`config.mk`:
```
export PLATFORM = ihp-sg13g2
export DESIGN_NAME = bcpu_ibus_port
export DESIGN_NICKNAME = d
export VERILOG_FILES = /design/src/rtl/bcpu_defs.sv /design/src/rtl/bcpu_sync2.sv /design/src/rtl/bcpu_ibus_port.sv
export SDC_FILE = /design/constraint.sdc
export NUM_CORES = 1
export LEC_CHECK = 0
export BUFFER_PORTS_ARGS = -buffer_cell sg13g2_buf_1
export CAP_MARGIN = 30
export CORE_ASPECT_RATIO = 1.5
export CORE_MARGIN = 22
export CORE_UTILIZATION = 55
export CTS_CLUSTER_SIZE = 8
export DETAILED_ROUTE_END_ITERATION = 10
export GPL_ROUTABILITY_DRIVEN = 0
export PLACE_DENSITY = 0.83
export REMOVE_ABC_BUFFERS = 1
export SLEW_MARGIN = 20
export SYNTH_ARGS = -nofsm -noshare
export SYNTH_HDL_FRONTEND = slang
export SYNTH_SLANG_ARGS = --single-unit
```
`constraint.sdc`:
```
create_clock -name clk -period 3.6 [get_ports clk]
set_input_delay 0.18 -clock clk [delete_from_list [all_inputs] [get_ports clk]]
set_output_delay 0.18 -clock clk [all_outputs]
set_load 0.01 [all_outputs]
```
`src/rtl/bcpu_defs.sv`:
```
// Shared types for the BCPU IBUS port block: bus operation codes and port FSM states.
package bcpu_defs;

    typedef enum logic [1:0] {
        READ   = 2'd0,
        WRITE  = 2'd1,
        WAITE  = 2'd2,
        WAITNE = 2'd3
    } bus_wr_op_t;

    typedef enum logic [1:0] {
        IDLE = 2'd0,
        WAIT = 2'd1,
        ACK  = 2'd2
    } ibus_state_t;

endpackage

```
`src/rtl/bcpu_sync2.sv`:
```
// Two-flop synchronizer for a DATA_WIDTH-bit bus, synchronous active-high clear.
module bcpu_sync2 #(
    parameter int unsigned DATA_WIDTH = 16
) (
    input  logic                  clk,
    input  logic                  reset,
    input  logic [DATA_WIDTH-1:0] d_i,
    output logic [DATA_WIDTH-1:0] q_o
);

    logic [DATA_WIDTH-1:0] meta_q;
    logic [DATA_WIDTH-1:0] sync_q;

    always_ff @(posedge clk) begin
        if (reset) begin
            meta_q <= '0;
            sync_q <= '0;
        end else begin
            meta_q <= d_i;
            sync_q <= meta_q;
        end
    end

    assign q_o = sync_q;

endmodule

```
`src/rtl/bcpu_ibus_port.sv`:
```
// IBUS port block: 8 synchronized input ports, 8 masked-write output registers, READ/WRITE/WAITE/WAITNE.
// Optional wait timeout compiled in with `define BCPU_IBUS_WAIT_TIMEOUT_EN.
module bcpu_ibus_port
    import bcpu_defs::*;
#(
    parameter int unsigned           DATA_WIDTH      = 16,
    parameter logic [DATA_WIDTH-1:0] OUT_RESET_VALUE = '0,
    parameter int unsigned           TIMEOUT_CYCLES  = 1024
) (
    input  logic                  clk,
    input  logic                  reset,
    input  logic                  req_valid,
    input  bus_wr_op_t            req_op,
    input  logic [2:0]            req_port,
    input  logic [DATA_WIDTH-1:0] req_value,
    input  logic [DATA_WIDTH-1:0] req_mask,
    output logic                  ack,
    output logic [DATA_WIDTH-1:0] rd_data,
    output logic                  wait_timeout,
    output logic                  busy,
    input  logic [DATA_WIDTH-1:0] port_in  [8],
    output logic [DATA_WIDTH-1:0] port_out [8]
);

    ibus_state_t           state_q, state_d;
    bus_wr_op_t            op_q, op_d;
    logic [2:0]            port_q, port_d;
    logic [DATA_WIDTH-1:0] value_q, value_d;
    logic [DATA_WIDTH-1:0] mask_q, mask_d;
    logic [DATA_WIDTH-1:0] rd_data_q, rd_data_d;
    logic                  to_q, to_d;
    logic [DATA_WIDTH-1:0] port_out_q [8];
    logic [DATA_WIDTH-1:0] port_out_d [8];
    logic [DATA_WIDTH-1:0] sin [8];
    logic                  eq;
    logic                  hit;

    for (genvar g = 0; g < 8; g++) begin : g_sync
        bcpu_sync2 #(.DATA_WIDTH(DATA_WIDTH)) u_sync (
            .clk   (clk),
            .reset (reset),
            .d_i   (port_in[g]),
            .q_o   (sin[g])
        );
    end

`ifdef BCPU_IBUS_WAIT_TIMEOUT_EN
    localparam int unsigned CNT_W = (TIMEOUT_CYCLES > 2) ? $clog2(TIMEOUT_CYCLES) : 1;
    logic [CNT_W-1:0] cnt_q, cnt_d;
`endif

    assign eq  = (sin[port_q] & mask_q) == (value_q & mask_q);
    assign hit = (op_q == WAITE) ? eq : !eq;

    always_comb begin
        state_d    = state_q;
        op_d       = op_q;
        port_d     = port_q;
        value_d    = value_q;
        mask_d     = mask_q;
        rd_data_d  = rd_data_q;
        to_d       = to_q;
        port_out_d = port_out_q;
`ifdef BCPU_IBUS_WAIT_TIMEOUT_EN
        cnt_d      = cnt_q;
`endif
        case (state_q)
            IDLE: begin
                to_d = 1'b0;
                if (req_valid) begin
                    case (req_op)
                        READ: begin
                            rd_data_d = sin[req_port] & req_mask;
                            state_d   = ACK;
                        end
                        WRITE: begin
                            port_out_d[req_port] = (port_out_q[req_port] & ~req_mask) |
                                                   (req_value & req_mask);
                            state_d = ACK;
                        end
                        default: begin
                            op_d    = req_op;
                            port_d  = req_port;
                            value_d = req_value;
                            mask_d  = req_mask;
                            state_d = WAIT;
`ifdef BCPU_IBUS_WAIT_TIMEOUT_EN
                            cnt_d   = '0;
`endif
                        end
                    endcase
                end
            end
            WAIT: begin
                // A satisfied condition takes priority over an expiring timeout.
                if (hit) begin
                    rd_data_d = '0;
                    to_d      = 1'b0;
                    state_d   = ACK;
                end
`ifdef BCPU_IBUS_WAIT_TIMEOUT_EN
                else if (cnt_q == CNT_W'(TIMEOUT_CYCLES - 1)) begin
                    rd_data_d = '0;
                    to_d      = 1'b1;
                    state_d   = ACK;
                end else begin
                    cnt_d = cnt_q + 1'b1;
                end
`endif
            end
            ACK:     state_d = IDLE;
            default: state_d = IDLE;
        endcase
    end

    always_ff @(posedge clk) begin
        if (reset) begin
            state_q    <= IDLE;
            op_q       <= READ;
            port_q     <= '0;
            value_q    <= '0;
            mask_q     <= '0;
            rd_data_q  <= '0;
            to_q       <= 1'b0;
            port_out_q <= '{default: OUT_RESET_VALUE};
`ifdef BCPU_IBUS_WAIT_TIMEOUT_EN
            cnt_q      <= '0;
`endif
        end else begin
            state_q    <= state_d;
            op_q       <= op_d;
            port_q     <= port_d;
            value_q    <= value_d;
            mask_q     <= mask_d;
            rd_data_q  <= rd_data_d;
            to_q       <= to_d;
            port_out_q <= port_out_d;
`ifdef BCPU_IBUS_WAIT_TIMEOUT_EN
            cnt_q      <= cnt_d;
`endif
        end
    end

    assign ack          = (state_q == ACK);
    assign busy         = (state_q != IDLE);
    assign rd_data      = rd_data_q;
    assign port_out     = port_out_q;
`ifdef BCPU_IBUS_WAIT_TIMEOUT_EN
    assign wait_timeout = ack & to_q;
`else
    assign wait_timeout = 1'b0;
`endif

endmodule

```
==> metrics.cfg, run 1 <==
[setup_path]
critPathKind=reg2reg
rr_worst_depth=11
crit_path_end_kind=flip-flop
cp.required_ns=3.73
timing.rr.start=port_q[2]
crit_top_cell=buf_1
path_cells=buf_1, buf_1, buf_1, mux2_1, mux4_1, mux2_1, nand4_1, nor4_2, mux2_2, buf_1, a221oi_1
rr_endpoint=rd_data[7]
slowest_delay_ns=0.26
reg2reg_slack_ns=1.10
startpoint_type=flip-flop
path_delay_family=buffers and inverters
critPathSlowestCell=buf_1
cp.arrival_ns=2.63
cp_max_fo=8
cp_num_buf_inv=4

[routing]
wl_per_cell_um=29.50
wirelength_mm=78.77
drt-initial-drc-count=1182
drc=0
wl_metal2_mm=39.25
drt_pass1_iterations=5
vias_per_cell=5.819
wl_metal3_mm=35.12
dr_wl_metal4_mm=4.307
num_vias=15540
antenna_left=0

[sta]
rsz0062_at_grt=no
tightestPinTransition_ns=1.060
max_slew_margin_pct=57.72
drv_fanout=0
finalSetupTns_ns=0
finalSetupViolCount=0
period_needed_ns=2.497
fmax_ghz=0.4005
post-route-period-util_pct=69.35
slew_viol_final=0
finalHoldViolations=0
clock_skew_ns=0.009929

[synth]
syn_inst=1801
yosysUniqueCellTypes=30
synth-xor-area-share_pct=0
synth-seq-area-share_pct=60.95
yosys_warnings=1
syn-cell-area_um2=35290
synth_comb_area_leader=simple AND/OR/NAND/NOR gates
syn-mean-instance-area_um2=19.59
ys_ff_latch=439
synth_compound_area_share_pct=9.026
synth-simple-area-share_pct=17.48
synth.area.mux_share_pct=8.011

[min_path]
hp-class=in2reg
hold_end=g_sync[7].u_sync.meta_q[4]
holdPathStages=2
hp-start=port_in[4]

[final_layout]
multi_input_area_um2=12180
layout_commonest_cell=buf_1
drive_gt1_share_pct=2.697
fin_nets=2838
areaGrowthSynthToFinish_pct=24.51
n_fill_cell=2828
post-route-util_pct=69.52
antenna_cells=0
layout_common_cells=buf_1 (484), dfrbpq_1 (439), tiehi (439), nand2_1 (362), nor2b_1 (263)
seq_area_um2=21510

[grt]
grt_overflow=0
use_metal2_pct=28.68
track_usage_pct=11.46
grt_pass1_wl_mm=116.5
use_metal4_pct=0.5051
top_usage_layer=Metal2
grt_pass1_vias=15490
grt_start_max_net_pins=9
antenna_found_initial=0
use_metal3_pct=17.77

[floorplan]
row_count=81
die_x_um=250.8
ios=315
n_tap_cell=0
initial_core_util_pct=55.84
coreArea_um2=63200
die_y_um=354.2
dieArea_um2=88840

[clocking]
clk_path_buf_depth=3
cts_resized=0
clkLatencyLatePin_ns=0.29
cts-root-buf=buf_16
cts_setup_buffers=0
htreeDepth=3
cts_tree=built
clkTransAtPathRegs_ns=0.02
cts.sinks=439
cts_buffers=64

[placed_design]
hpwl_mm=63.51
port_buffers=313

[power]
peakVddDrop_mv=5.193
p_leak_nw=1474
pwr_density_cell_nw_per_um2=258.5

[status]
status=finished clean

[job]
cap_violations=0

per-layer routing:
| layer | part of all wire (%) | vias to the layer above |
|---|---|---|
| Metal1 | - | 7765 |
| Metal2 | 50 | 7135 |
| Metal3 | 45 | 623 |
| Metal4 | 5.5 | 13 |
| Metal5 | 0.12 | - |
sequential cells by signal, indices dropped and copies added (netlist names):
| name | cells |
|---|---|
| g_sync.u_sync.meta_q | 128 |
| g_sync.u_sync.q_o | 128 |
| port_out | 128 |
| mask_q | 16 |
| rd_data | 16 |
| value_q | 16 |
| port_q | 3 |
| op_q | 2 |
| state_q | 2 |
synth_stat cells:
cell type | n | area [um2]
buf_1 | 89 | 645.9
a21o_1 | 1 | 12.70
nand4_1 | 20 | 217.7
nor2_1 | 8 | 58.06
a22oi_1 | 80 | 867.9
buf_4 | 4 | 58.06
nor2_2 | 1 | 10.89
buf_8 | 7 | 165.1
nand3_1 | 19 | 172.4
buf_16 | 4 | 181.4
o21ai_1 | 17 | 154.2
nand2_1 | 362 | 2627
tiehi | 1 | 7.258
and3_1 | 2 | 25.40
a221oi_1 | 34 | 493.5
dfrbpq_1 | 439 | 21510
mux2_1 | 98 | 1778
tielo | 1 | 7.258
a21oi_2 | 1 | 14.52
buf_2 | 44 | 399.2
inv_1 | 25 | 136.1
nand2b_1 | 17 | 154.2
nor3_1 | 2 | 18.14
a21oi_1 | 181 | 1642
and2_1 | 51 | 462.7
mux2_2 | 1 | 19.96
mux4_1 | 27 | 1029
nor4_2 | 1 | 21.77
nor2b_1 | 263 | 2386
nand3b_1 | 1 | 12.70
worst register-to-register path, stage by stage, from the launching register on:
cell and delay, ns:
dfrbpq_1 0.21, buf_1 0.19, buf_1 0.20, buf_1 0.26, mux2_1 0.22, mux4_1 0.20
mux2_1 0.14, nand4_1 0.14, nor4_2 0.19, mux2_2 0.25, buf_1 0.18, a221oi_1 0.19
kinds of logic after synthesis:
kind of cell,Yosys count
compound gates,314
other cells,2
mux,126
buf+inv,173
simple gates,747
flops,439
stage by stage:
stage	instances	area [um2]	setup slack (ns)	hold WS, ns	power, W
6_report	2670	43940	1.103	0.04388	0.01136
5_1_grt	2670	43940	0.9312	0.000005079	0.01159
4_1_cts	2648	43580	1.102	0.0009994	0.01134
3_5_place_dp	2578	40560	1.110	0.2480	0.007395
3_3_place_gp	2578	40560	1.217	0.2489	0.007377
2_1_floorplan	2091	37020	1.023	0.2327	0.007166
worst max-delay path by stage:
stage | start | end | slack, ns | depth (start not counted)
3_3_place_gp | port_q[1] | rd_data[3] | 1.22 | 10
4_1_cts | port_q[2] | rd_data[14] | 1.10 | 11
3_5_place_dp | port_q[1] | rd_data[14] | 1.11 | 10
2_1_floorplan | port_q[2] | rd_data[0] | 1.02 | 7
5_1_grt | port_q[2] | rd_data[7] | 0.93 | 11
6_report | port_q[2] | rd_data[7] | 1.10 | 11
report_power, final:
part | total, W | internal [W] | switching [W]
Sequential | 0.00683 | 0.00678 | 0.0000524
Clock | 0.00397 | 0.00262 | 0.00135
Combinational | 0.000553 | 0.000243 | 0.000309
Total | 0.0114 | 0.00965 | 0.00171
what timing repair did:
item	CTS	global route
hold buffers	4	22
endpoints found under the setup margin	0	0
endpoints found under the hold margin	4	22
area by class of cell:
type                    count  share of cell area, %
flip-flops and latches    439                  48.95
multi-input cells        1187                  27.73
repair buffers            513                  9.023
tie cells                 440                  7.268
clock buffers              65                  6.711
inverters                  25                 0.3097
clock inverters             1                0.01239
Power figures use the tool's default switching activity.
==> inputs of run 2 (changes only) <==
- clock period: 3.6 -> 2.6 ns (I/O delays scaled with it)
==> metrics.cfg, run 2 (synthesis results as in run 1) <==
[final_layout]
areaGrowthSynthToFinish_pct=29.44
layout_commonest_cell=buf_1
drive_gt1_share_pct=2.915
post-route-util_pct=72.28
antenna_cells=0
fin_nets=2947
fin_cells=2779
layout_common_cells=buf_1 (481), dfrbpq_1 (439), tiehi (439), nand2_1 (362), nor2b_1 (263)

[power]
p_int_w=0.01344
p_sw_w=0.002424
power_frac_clock_pct=34.9
switching_share_pct=15.28
power_frac_seq_pct=59.6
peakVddDrop_mv=12.30
pwr_density_cell_nw_per_um2=347.3
p_leak_nw=1430
comb_power_share_pct=5.4

[clocking]
cts_setup_buffers=0
cts_buffers=64
clkLatencyLatePin_ns=0.30
cts.sinks=439
htreeDepth=3
clk_path_buf_depth=3
cts_tree=built
clkTransAtPathRegs_ns=0.03
cts-root-buf=buf_16

[sta]
post-route-period-util_pct=92.26
slew_viol_final=0
finalSetupTns_ns=0
finalHoldViolations=0
clock_skew_ns=0.01616
finalSetupViolCount=0
drv_fanout=0
max_slew_margin_pct=80.01
period_needed_ns=2.399
rsz0062_at_grt=no
fmax_ghz=0.4169
tightestPinTransition_ns=0.5011
holdWs_ns=0.04769

[setup_path]
cp.required_ns=2.73
critPathSlowestCell=dfrbpq_1
cp_max_fo=8
timing.rr.start=port_q[2]
crit_path_end_kind=flip-flop
rr_worst_depth=10
slowest_delay_ns=0.30
cp.arrival_ns=2.53
critPathKind=reg2reg
path_delay_family=multiplexers
rr_endpoint=rd_data[12]
cp_num_buf_inv=3
reg2reg_slack_ns=0.20
path_cells=buf_1, buf_2, mux2_1, mux4_1, mux2_1, nand4_1, nor4_2, mux2_2, buf_1, a221oi_1
startpoint_type=flip-flop

[floorplan]
n_tap_cell=0
row_count=81
ios=315
die_x_um=250.8
dieArea_um2=88840
die_y_um=354.2
initial_core_util_pct=55.84
coreArea_um2=63200

[min_path]
holdPathStages=3
hold_end=value_q[3]
hp-class=in2reg
hp-start=req_value[3]

[grt]
grt_pass1_wl_mm=122.0
track_usage_pct=11.98
antenna_found_initial=0
grt_start_max_net_pins=9
grt_pass1_vias=16210
grt_overflow=0

[routing]
wl_per_cell_um=29.47
drt_pass1_iterations=5
num_vias=16260
antenna_left=0
vias_per_cell=5.852
wl_metal2_mm=40.31
drc=0
wl_metal3_mm=35.81
drt-initial-drc-count=1276
dr_wl_metal4_mm=5.700
wirelength_mm=81.90

[placed_design]
port_buffers=313
dp_cells=2584
hpwl_mm=63.15

[job]
cap_violations=0

[status]
status=finished clean

## run 2: layer usage
| metal | GRT usage [%] | vias to the layer above | share of wire (%) |
|---|---|---|---|
| Metal3 | 18.08 | 818 | 44 |
| Metal5 | 0 | - | 0.094 |
| Metal1 | - | 7995 | - |
| Metal4 | 0.8597 | 14 | 7.0 |
| Metal2 | 30.26 | 7436 | 49 |
## run 2: final cells by class
class	instances	area [um2]
tie cells	440	3193
flip-flops and latches	439	21510
clock buffers	65	2948
fillers	2574	17520
repair buffers	622	5706
multi-input cells	1187	12180
clock inverters	1	5.443
inverters	25	136.1
## run 2: worst max path at each step
| stage | start | endpoint | slack, ns | cells past startpoint |
|---|---|---|---|---|
| global route | port_q[2] | rd_data[12] | 0.02 | 10 |
| global placement | port_q[2] | rd_data[10] | 0.28 | 10 |
| finish | port_q[2] | rd_data[12] | 0.20 | 10 |
| detailed placement | port_q[2] | rd_data[12] | 0.16 | 10 |
| CTS | port_q[2] | rd_data[12] | 0.14 | 10 |
| floorplan | port_q[2] | rd_data[0] | 0.02 | 7 |
## run 2: worst register-to-register path: cells and delay by family (launching register included)
family	cells	stage delay (ns)
compound gates	1	0.20
buf+inv	3	0.60
flops	1	0.30
mux	4	0.81
simple gates	2	0.32
## run 2: power by group through the flow
stage          Clock [W]  Sequential, W  Combinational (W)
6_report         0.00554        0.00946           0.000864
3_3_place_gp           0        0.00952           0.000694
2_1_floorplan          0        0.00951           0.000412
3_5_place_dp           0        0.00953           0.000711
4_1_cts          0.00554        0.00946           0.000836
5_1_grt          0.00577        0.00947           0.000941
## run 2: what timing repair did
item / CTS / global route
setup endpoints to repair: 0 / 2
hold endpoints to repair: 129 / 0
resized for setup: 0 / 2
hold buffers: 129 / 0
## run 2: per-stage QoR
step           cell area [um2]  setup slack, ns  total power, W
2_1_floorplan            37020          0.02265        0.009922
3_3_place_gp             40610           0.2816         0.01022
3_5_place_dp             40610           0.1563         0.01024
4_1_cts                  45670           0.1407         0.01584
5_1_grt                  45680          0.01579         0.01618
6_report                 45680           0.2013         0.01586
